File: config.mk
export PLATFORM = ihp-sg13g2
export DESIGN_NAME = tfe_fea_dispatcher
export DESIGN_NICKNAME = d
export VERILOG_FILES = /design/src/rtl/tfe_dispatch_pkg.sv /design/src/rtl/tfe_fea_buf.sv /design/src/rtl/tfe_fea_dispatcher.sv
export SDC_FILE = /design/constraint.sdc
export NUM_CORES = 1
export LEC_CHECK = 0
export CAP_MARGIN = 40
export CORE_ASPECT_RATIO = 1.5
export CORE_UTILIZATION = 55
export CTS_CLUSTER_DIAMETER = 120
export DETAILED_ROUTE_END_ITERATION = 16
export DONT_BUFFER_PORTS = 1
export PLACE_DENSITY = 0.74
export SLEW_MARGIN = 0
export SYNTH_ARGS = -nofsm -noshare
export SYNTH_HDL_FRONTEND = slang
export SYNTH_SLANG_ARGS = --single-unit
export TNS_END_PERCENT = 30
File: constraint.sdc
create_clock -name clk_ext -period 1.02 [get_ports clk_ext]
set_input_delay 0.204 -clock clk_ext [delete_from_list [all_inputs] [get_ports clk_ext]]
set_output_delay 0.204 -clock clk_ext [all_outputs]
set_load 0.05 [all_outputs]
File: src/rtl/tfe_dispatch_pkg.sv
// Shared types and constants for the feature-address dispatcher.
// Latency: n/a (declarations only).
// Backpressure: n/a.
package tfe_dispatch_pkg;

    // Default feature address width.
    localparam int ADDR_W_DEF = 12;

    // Dispatch FSM: IDLE looks for a buffered address and an idle engine,
    // OFFER holds a one-hot offer until the chosen engine accepts it.
    typedef enum logic {
        IDLE  = 1'b0,
        OFFER = 1'b1
    } disp_state_t;

    // Sticky error bit positions.
    localparam int ERR_OVF  = 0;   // return arrived while local buffer full
    localparam int ERR_SPUR = 1;   // eng_done from an engine holding no job

endpackage

File: src/rtl/tfe_fea_buf.sv
// Local address buffer: synchronous FIFO, DEPTH x W, with occupancy count.
// Latency: write visible at the head one cycle later; rd_dat is the current head.
// Backpressure: writes while full and reads while empty are ignored.
//   ports: clk_ext/rst_n, wr_vld/wr_dat (push), rd_rdy (pop head),
//          rd_dat (head), count, full, empty
module tfe_fea_buf #(
    parameter  int DEPTH = 4,
    parameter  int W     = 12,
    localparam int CNT_W = $clog2(DEPTH + 1),
    localparam int PTR_W = (DEPTH > 1) ? $clog2(DEPTH) : 1
) (
    input  logic             clk_ext,
    input  logic             rst_n,
    input  logic             wr_vld,
    input  logic [W-1:0]     wr_dat,
    input  logic             rd_rdy,
    output logic [W-1:0]     rd_dat,
    output logic [CNT_W-1:0] count,
    output logic             full,
    output logic             empty
);

    logic [W-1:0]     mem [DEPTH];
    logic [PTR_W-1:0] wr_ptr;
    logic [PTR_W-1:0] rd_ptr;
    logic             do_wr;
    logic             do_rd;

    assign full   = (count == CNT_W'(DEPTH));
    assign empty  = (count == '0);
    assign do_wr  = wr_vld & ~full;
    assign do_rd  = rd_rdy & ~empty;
    assign rd_dat = mem[rd_ptr];

    // Storage needs no reset: nothing reads it while count is zero.
    always_ff @(posedge clk_ext) begin
        if (do_wr) begin
            mem[wr_ptr] <= wr_dat;
        end
    end

    always_ff @(posedge clk_ext or negedge rst_n) begin
        if (!rst_n) begin
            wr_ptr <= '0;
            rd_ptr <= '0;
            count  <= '0;
        end else begin
            if (do_wr) begin
                wr_ptr <= (wr_ptr == PTR_W'(DEPTH - 1)) ? '0 : wr_ptr + PTR_W'(1);
            end
            if (do_rd) begin
                rd_ptr <= (rd_ptr == PTR_W'(DEPTH - 1)) ? '0 : rd_ptr + PTR_W'(1);
            end
            case ({do_wr, do_rd})
                2'b10:   count <= count + CNT_W'(1);
                2'b01:   count <= count - CNT_W'(1);
                default: count <= count;
            endcase
        end
    end

endmodule

File: src/rtl/tfe_fea_dispatcher.sv
// Pops feature addresses from the upstream FIFO, offers each to one idle engine
// (round robin), and returns the address as free once that engine reports done.
// Latency: offer one cycle after buffer write; free pulse one cycle after done.
// Backpressure: pops are credit-limited by buffer room; offers hold until eng_ready.
//   ports: clk_ext/rst_n; en, fifo_empty, rd_fifo, fea_addr(_v) to the upstream FIFO;
//          eng_valid/eng_addr/eng_ready/eng_done to engines; free_addr(_v) to tracker;
//          status busy_vec, buf_count, err[1:0] (sticky)
module tfe_fea_dispatcher
    import tfe_dispatch_pkg::*;
#(
    parameter  int N_ENG     = 4,
    parameter  int ADDR_W    = ADDR_W_DEF,
    parameter  int BUF_DEPTH = 4,
    parameter  int READ_LAT  = 2,
    localparam int CNT_W     = $clog2(BUF_DEPTH + 1)
) (
    input  logic              clk_ext,
    input  logic              rst_n,
    input  logic              en,
    input  logic              fifo_empty,
    output logic              rd_fifo,
    input  logic [ADDR_W-1:0] fea_addr,
    input  logic              fea_addr_v,
    output logic [N_ENG-1:0]  eng_valid,
    output logic [ADDR_W-1:0] eng_addr,
    input  logic [N_ENG-1:0]  eng_ready,
    input  logic [N_ENG-1:0]  eng_done,
    output logic [ADDR_W-1:0] free_addr,
    output logic              free_addr_v,
    output logic [N_ENG-1:0]  busy_vec,
    output logic [CNT_W-1:0]  buf_count,
    output logic [1:0]        err
);

    localparam int IF_W = $clog2(READ_LAT + 1);
    localparam int RR_W = $clog2(N_ENG);

    disp_state_t       state;
    logic [RR_W-1:0]   rr;
    logic [RR_W-1:0]   g_q;
    logic [IF_W-1:0]   inflight;
    logic [N_ENG-1:0]  pend;
    logic [ADDR_W-1:0] slot [N_ENG];

    logic              ret_acc;
    logic              buf_full;
    logic              buf_empty;
    logic [ADDR_W-1:0] buf_head;
    logic              acc_hs;
    logic              pick_vld;
    logic [RR_W-1:0]   pick_idx;
    logic              free_vld;
    logic [RR_W-1:0]   free_idx;
    logic [N_ENG-1:0]  set_mask;
    logic [N_ENG-1:0]  clr_mask;

    // A return is only taken while a pop is outstanding. Returns for pops
    // issued before a reset find inflight at zero and are discarded.
    assign ret_acc = fea_addr_v & (inflight != '0);

    // Credit check counts in-flight pops so returns can never overflow the
    // buffer. Gated by reset so the strobe is low while held in reset.
    always_comb begin
        rd_fifo = rst_n & en & ~fifo_empty
                & ((int'(buf_count) + int'(inflight)) < BUF_DEPTH);
    end

    assign acc_hs = (state == OFFER) & eng_ready[g_q];

    tfe_fea_buf #(
        .DEPTH (BUF_DEPTH),
        .W     (ADDR_W)
    ) u_buf (
        .clk_ext (clk_ext),
        .rst_n   (rst_n),
        .wr_vld  (ret_acc),
        .wr_dat  (fea_addr),
        .rd_rdy  (acc_hs),
        .rd_dat  (buf_head),
        .count   (buf_count),
        .full    (buf_full),
        .empty   (buf_empty)
    );

    // Round-robin pick: first idle engine after the last one served.
    always_comb begin
        int c;
        c        = 0;
        pick_vld = 1'b0;
        pick_idx = '0;
        for (int k = 1; k <= N_ENG; k++) begin
            c = int'(rr) + k;
            if (c >= N_ENG) begin
                c = c - N_ENG;
            end
            if (!pick_vld && !busy_vec[RR_W'(c)]) begin
                pick_vld = 1'b1;
                pick_idx = RR_W'(c);
            end
        end
    end

    // Free priority: lowest pending engine index wins.
    always_comb begin
        free_vld = 1'b0;
        free_idx = '0;
        for (int i = N_ENG - 1; i >= 0; i--) begin
            if (pend[i]) begin
                free_vld = 1'b1;
                free_idx = RR_W'(i);
            end
        end
    end

    assign set_mask = acc_hs   ? (N_ENG'(1) << g_q)      : '0;
    assign clr_mask = free_vld ? (N_ENG'(1) << free_idx) : '0;

    // Dispatch FSM
    always_ff @(posedge clk_ext or negedge rst_n) begin
        if (!rst_n) begin
            state     <= IDLE;
            rr        <= RR_W'(N_ENG - 1);
            g_q       <= '0;
            eng_valid <= '0;
            eng_addr  <= '0;
        end else begin
            case (state)
                IDLE: begin
                    if (!buf_empty && pick_vld) begin
                        eng_valid <= N_ENG'(1) << pick_idx;
                        eng_addr  <= buf_head;
                        g_q       <= pick_idx;
                        state     <= OFFER;
                    end
                end
                OFFER: begin
                    if (eng_ready[g_q]) begin
                        eng_valid <= '0;
                        rr        <= g_q;
                        state     <= IDLE;
                    end
                end
                default: state <= IDLE;
            endcase
        end
    end

    // Job tracking and free emitter. Idle status is read from registered
    // busy, so a free and a new dispatch never touch the same engine at once.
    always_ff @(posedge clk_ext or negedge rst_n) begin
        if (!rst_n) begin
            busy_vec    <= '0;
            pend        <= '0;
            free_addr   <= '0;
            free_addr_v <= 1'b0;
            for (int i = 0; i < N_ENG; i++) begin
                slot[i] <= '0;
            end
        end else begin
            busy_vec    <= (busy_vec | set_mask) & ~clr_mask;
            pend        <= (pend | (eng_done & busy_vec)) & ~clr_mask;
            free_addr_v <= free_vld;
            if (free_vld) begin
                free_addr <= slot[free_idx];
            end
            if (acc_hs) begin
                slot[g_q] <= eng_addr;
            end
        end
    end

    // Credit counter and sticky errors
    always_ff @(posedge clk_ext or negedge rst_n) begin
        if (!rst_n) begin
            inflight <= '0;
            err      <= '0;
        end else begin
            if (rd_fifo && !ret_acc) begin
                inflight <= inflight + IF_W'(1);
            end else if (!rd_fifo && ret_acc) begin
                inflight <= inflight - IF_W'(1);
            end
            if (ret_acc && buf_full) begin
                err[ERR_OVF] <= 1'b1;
            end
            if ((eng_done & ~busy_vec) != '0) begin
                err[ERR_SPUR] <= 1'b1;
            end
        end
    end

endmodule

==> results of run 1 <==
routing by layer:
metal	vias up	GRT usage [%]	wire (µm)	share of wire, %
Metal1	2330	-	-	-
Metal5	-	0	6	0.028
Metal2	2091	22.0	12200	57
Metal3	97	12.3	8540	40
Metal4	2	0.412	614	2.9
power by group through the flow:
stage / Combinational, mW / Clock, mW / Sequential [mW]
4_1_cts: 7.88 / 6.74 / 13.3
6_report: 8.37 / 6.70 / 13.3
3_5_place_dp: 7.38 / 0 / 13.3
5_1_grt: 8.95 / 7.04 / 13.6
2_1_floorplan: 5.11 / 0 / 13.8
3_3_place_gp: 7.17 / 0 / 13.2
synthesized netlist by cell type, drive strengths merged (2+ instances only):
| master | number |
|---|---|
| or2 | 2 |
| mux2 | 127 |
| buf | 36 |
| xnor2 | 5 |
| a21o | 5 |
| nand2b | 17 |
| nand3 | 8 |
| nand2 | 23 |
| nand4 | 4 |
| a22oi | 8 |
| xor2 | 2 |
| and3 | 3 |
| nor3 | 9 |
| a21oi | 17 |
| nor2 | 27 |
| dfrbpq | 149 |
| and2 | 2 |
| mux4 | 12 |
| o21ai | 35 |
| inv | 14 |
| nor2b | 7 |
area by class of cell:
cell class	count	area (µm²)	area share [%]
clock buffer	50	1510	9.73
sequential	149	7320	47.1
multi-input combinational	317	4480	28.8
timing repair buffer	138	1730	11.2
tie	48	348	2.24
inverter	14	88.9	0.572
clock inverter	11	59.9	0.385
kinds of logic after synthesis:
| group | after synthesis | synth area share [%] |
|---|---|---|
| buffers and inverters | 50 | 3.94 |
| XOR/XNOR | 7 | 0.832 |
| flip-flops | 149 | 59.8 |
| AND/OR/NAND/NOR | 105 | 7.51 |
| AO/OA/AOI/OAI | 66 | 5.21 |
| other | 1 | 0.0594 |
| multiplexers | 139 | 22.7 |
flip-flops by register name (all words and copies together), names as in the netlist, 3 cells and up:
register     count
slot            48
busy_vec         4
pend             4
eng_addr        12
u_buf.count      3
u_buf.mem       48
free_addr       12
eng_valid        4
repair_timing:
action,4_1_cts,5_1_grt
endpoints found under the setup margin,59,115
hold buffers,18,1
setup buffers,8,12
hold endpoints to repair,55,3
gates resized for setup,38,41
pin swaps,8,8
how the worst min path moves through the flow:
stage | from | endpoint | slack, ns | depth (start not counted)
finish | rst_n | slot[23]$_DFFE_PN0P_ | -0.05 | 0
global route | rst_n | slot[23]$_DFFE_PN0P_ | 0.02 | 0
CTS | rst_n | u_buf.wr_ptr[1]$_DFFE_PN0P_ | -0.03 | 0
detailed placement | slot[43]$_DFFE_PN0P_ | free_addr[7]$_DFFE_PN0P_ | 0.29 | 2
global placement | slot[42]$_DFFE_PN0P_ | free_addr[6]$_DFFE_PN0P_ | 0.28 | 2
floorplan | slot[36]$_DFFE_PN0P_ | free_addr[0]$_DFFE_PN0P_ | 0.27 | 2
placed cells by master (no fill, tap or decap), types with 4 or more instances in the layout:
cell type	instances
dlygate4sd3_1	19
xnor2_1	5
nand2b_1	17
mux4_1	12
nor2_1	23
a21o_1	5
a22oi_1	8
nor3_1	6
a21oi_1	16
nor2b_1	4
inv_1	24
dfrbpq_2	11
nand2_1	19
buf_16	17
buf_2	32
nand4_1	4
buf_4	10
tiehi	48
o21ai_1	35
mux2_1	124
buf_8	57
dfrbpq_1	138
nand2_2	4
nor2_2	4
nand3_1	8
buf_1	53
through the flow:
stage / instances / hold WS, ns / setup slack, ns
after global routing: 727 / 0.0173 / -0.245
after global placement: 629 / 0.278 / -0.0595
after floorplan: 564 / 0.267 / -0.100
after detailed placement: 629 / 0.287 / -0.0928
final: 727 / -0.0451 / -0.182
after CTS: 715 / -0.0295 / -0.188
==> results.cfg, run 1 <==
[sta]
max_slew_margin_pct = 87.9
slew_viol_final = 0
fin_crit_ns = 1.20
drv_fanout = 1
rsz0062_at_grt = true
finalHoldViolCount = 23
finalCritPeriodShare_pct = 118
setup_viol = 71
worst_pin_slew_ns = 0.305
timing.hold.ws_ns = -0.0451
fin_worst_skew_ns = 0.00569
max_freq_mhz = 832
fin_ws_ns = -0.182
setup_tns_ns = -6.17

[cts]
h-tree-depth = 5
clockBufferDepth = 3
tritoncts = done
cts-root-buf = buf_8
clkTransAtPathRegs_ns = 0.03
cts_sinks = 149
cts-buffers-inserted = 49
clk_latency_ns = 0.37

[drt]
wirelength_um = 21400
first_pass_iters = 4
drcViolationCount = 0
vias = 4520
post_drt_wl_per_cell_um = 29.4
ant_nets = 0
viasPerCell = 6.22
drt_iter0_markers = 258

[power]
power_switching_mw = 7.21
seq_power_share_pct = 46.9
power_frac_comb_pct = 29.5
power.share.clock_pct = 23.6
total_power_mw = 28.4
swShare_pct = 25.4
p_int_mw = 21.2
cellPowerDensity_nw_per_um2 = 1830
ir_drop_mv = 15.1
leakage_nw = 520

[grt]
grt_pass1_wl_um = 33000
grt_start_max_net_pins = 100
overflow = 0
antenna_found_initial = 0
track_usage_pct = 8.45
grt_pass1_vias = 4743

[worst_hold_path]
worstHoldPathType = in2async

[logic_synthesis]
synth_cell_type_count = 34
synth_area_leaders = dfrbpq_1 (60%), mux2_1 (18%), mux4_1 (3.7%), o21ai_1 (2.6%), nor2_1 (1.6%)
synth-seq-cells = 149
syn_area_per_cell_um2 = 23.6
yosysSeqAreaShare_pct = 59.8
syn_area_um2 = 12200
synth_top_area_share_pct = 59.8
synth-warning-count = 1
synthCells = 517
synth-main-ff-cell = dfrbpq_1
yosysTopAreaCell = dfrbpq_1

[worst_setup_path]
crit_path_end = rd_fifo
reg2reg_from = u_buf.count[2]$_DFFE_PN0P_
startpoint = u_buf.count[2]$_DFFE_PN0P_
reg2reg_slack_ns = -0.15
cp-start-kind = flop
slowest_delay_ns = 0.19
crit_family = buffers and inverters
path_cells = buf_8 -> inv_8 -> nand4_1 -> nor2_2 -> buf_8
crit_fanout = 4
worst_path_max_delay_cell = dfrbpq_2
path_common_cell = buf_8
r2r_cells = 8
crit_required_ns = 0.82
cp.depth = 5
crit_type = reg2out
endpoint_kind = output port
arrival_ns = 1.00
reg2reg_to = u_buf.mem[1][6]$_DFFE_PP_
crit_buf_inv = 3

[final_layout]
post-route-util_pct = 72.3
area_growth_pct = 27.3
drive_above_1_share_pct = 20.5
final_area_um2 = 15500
final_nets = 742
antenna_cells = 0
fillCellCount = 852

[floorplanning]
die_area_um2 = 34100
die_y_um = 217
std_cell_rows = 47
pin_count = 64
coreArea_um2 = 21500
n_tap_cell = 0
die_w_um = 157
start_util_pct = 56.8

[job]
cap_violations = 0

[placed_design]
placed_area_um2 = 13100
hpwlAfterDp_um = 14700
globalplace.congestion = 0.488
io_buffer_count = 0

[status]
status = finished, violations left
violations = negative hold slack, max-fanout violations, negative setup slack
(Power assumes the default switching activity.)
==> run 2: changes to the inputs <==
--- a/config.mk
+++ b/config.mk
@@ -7,11 +7,12 @@
 export LEC_CHECK = 0
 export CAP_MARGIN = 40
 export CORE_ASPECT_RATIO = 1.5
-export CORE_UTILIZATION = 55
+export CORE_UTILIZATION = 57
+export CTS_BUF_LIST = sg13g2_buf_2
 export CTS_CLUSTER_DIAMETER = 120
 export DETAILED_ROUTE_END_ITERATION = 16
 export DONT_BUFFER_PORTS = 1
-export PLACE_DENSITY = 0.74
+export PLACE_DENSITY = 0.77
 export SLEW_MARGIN = 0
 export SYNTH_ARGS = -nofsm -noshare
 export SYNTH_HDL_FRONTEND = slang
==> run 2 against run 1 <==
  * The flow still finishes with violations (negative hold slack, max-fanout violations, negative setup slack)
  * Sequential share of layout area is 1.3 points higher
  * Clock-buffer cell count is 1 lower
  * Routed wire length shrank 1.1%
  * Global-route usage grew 0.28 points
  * Register-to-register slack worse by 0.04 ns
  * Final area decreased by 2.1%
  * Clock skew up 0.010 ns
  * Flip-flop and latch count unchanged
  * Non-clock buffer count grew 17
==> results.cfg, run 2 (synthesis gave the netlist of run 1 again) <==
[status]
status = finished, violations left
violations = negative hold slack, max-fanout violations, negative setup slack

[final_layout]
final_common_cell = mux2_1
most-common-layout-cells = mux2_1 (124), dfrbpq_1 (112), buf_2 (75)
drive_above_1_share_pct = 26.0
area_growth_pct = 24.6
antenna_cells = 0
final_nets = 759
top_regs = slot x48, u_buf.mem x48

[grt]
grt_pass1_vias = 4764
overflow = 0
antenna_found_initial = 0
grt.metal3_usage_pct = 11.9
gr-max-usage-layer = Metal2
track_usage_pct = 8.73
metal4_usage_pct = 0.180
metal2_usage_pct = 24.4
grt_start_max_net_pins = 103
grt_pass1_wl_um = 33000

[placed_design]
hpwlAfterDp_um = 15000
globalplace.congestion = 0.479
dp_slack_ns = -0.102
io_buffer_count = 0

[cts]
cts-root-buf = buf_2
h-tree-depth = 5
tritoncts = done
clk_latency_ns = 0.43
clkTransAtPathRegs_ns = 0.06
cts-buffers-inserted = 49
clockBufferDepth = 3
cts_sinks = 149

[sta]
finalHoldViolCount = 101
setup_viol = 74
fin_ws_ns = -0.241
slew_viol_final = 0
finalCritPeriodShare_pct = 124
max_slew_margin_pct = 91.5
drv_fanout = 1
rsz0062_at_grt = true
fin_crit_ns = 1.26
timing.hold.ws_ns = -0.106
fin_worst_skew_ns = 0.0157
max_freq_mhz = 793
worst_pin_slew_ns = 0.214

[worst_setup_path]
endpoint_kind = output port
crit_type = reg2out
path_common_cell = buf_8
cp-start-kind = flop
crit_path_end = rd_fifo
startpoint = u_buf.count[1]$_DFFE_PN0P_
crit_fanout = 4
crit_buf_inv = 2
worst_path_max_delay_cell = dfrbpq_2
reg2reg_from = u_buf.count[2]$_DFFE_PN0P_
arrival_ns = 1.06
crit_family = flip-flops
r2r_cells = 9
reg2reg_slack_ns = -0.19
slowest_delay_ns = 0.21
reg2reg_to = u_buf.mem[3][0]$_DFFE_PP_
cp.depth = 5
path_cells = buf_8 -> a22oi_1 -> nor2_1 -> nor2_2 -> buf_8
crit_required_ns = 0.82

[job]
cap_violations = 0

[worst_hold_path]
worstHoldPathType = in2async

[floorplanning]
n_tap_cell = 0
start_util_pct = 57.7
std_cell_rows = 47
die_y_um = 214
die_w_um = 154
coreArea_um2 = 21100
pin_count = 64
die_area_um2 = 33100

[drt]
drcViolationCount = 0
vias = 4598
ant_nets = 0
drt_iter0_markers = 255
wirelength_um = 21200
first_pass_iters = 5
post_drt_wl_per_cell_um = 28.5
viasPerCell = 6.19

[power]
leakage_nw = 511
ir_drop_mv = 17.7
cellPowerDensity_nw_per_um2 = 1650
[run 2: cell count changes in the layout (fill, tap and decap cells not counted), moves of 4 or more]
cell	before	now
buf_16	17	8
buf_2	32	75
buf_4	10	6
buf_8	57	45
dfrbpq_1	138	112
dfrbpq_2	11	37
[run 2: worst min path at each step]
stage                         startpoint                        to  slack, ns  cells past startpoint
floorplan           slot[36]$_DFFE_PN0P_  free_addr[0]$_DFFE_PN0P_       0.27                      2
global placement    slot[43]$_DFFE_PN0P_  free_addr[7]$_DFFE_PN0P_       0.28                      2
detailed placement  slot[36]$_DFFE_PN0P_  free_addr[0]$_DFFE_PN0P_       0.28                      2
CTS                                rst_n      slot[13]$_DFFE_PN0P_      -0.08                      0
global route                       rst_n      slot[13]$_DFFE_PN0P_      -0.15                      0
finish                             rst_n      slot[13]$_DFFE_PN0P_      -0.11                      0
[run 2: what timing repair did]
item,4_1_cts,5_1_grt
hold endpoints to repair,121,63
pin swaps,9,13
setup buffers,22,10
hold buffers,17,1
endpoints found under the setup margin,124,153
resized for setup,89,84
[run 2: report_power, final]
part,total [mW],switching [mW],internal [mW]
clock,2.37,1.39,0.977
sequential,13.4,1.48,11.9
combinational,9.37,3.85,5.52
total,25.1,6.72,18.4
[run 2: cell type report]
class | count | area (µm²)
clock buffer | 49 | 445
clock inverter | 11 | 59.9
fill | 828 | 5940
inverter | 14 | 88.9
multi-input combinational | 317 | 4480
sequential | 149 | 7370
tie | 48 | 348
timing repair buffer | 155 | 2420
[run 2: through the flow]
stage	std cells	total power [mW]	util (%)	setup TNS, ns	instance area (µm²)
2_1_floorplan	564	18.9	-	-3.27	12700
3_3_place_gp	639	20.5	62.7	-1.94	13300
3_5_place_dp	639	20.9	62.7	-2.72	13300
4_1_cts	735	24.1	69.1	-3.49	14600
5_1_grt	743	26.3	71.9	-15.99	15200
6_report	743	25.1	71.9	-10.10	15200
[run 2: layer usage]
layer | share of wire, % | vias up | wire length, µm
Metal4 | 3.3 | 0 | 691
Metal2 | 58 | 2119 | 12300
Metal3 | 38 | 125 | 8130
Metal5 | 0 | - | 0
Metal1 | - | 2354 | -
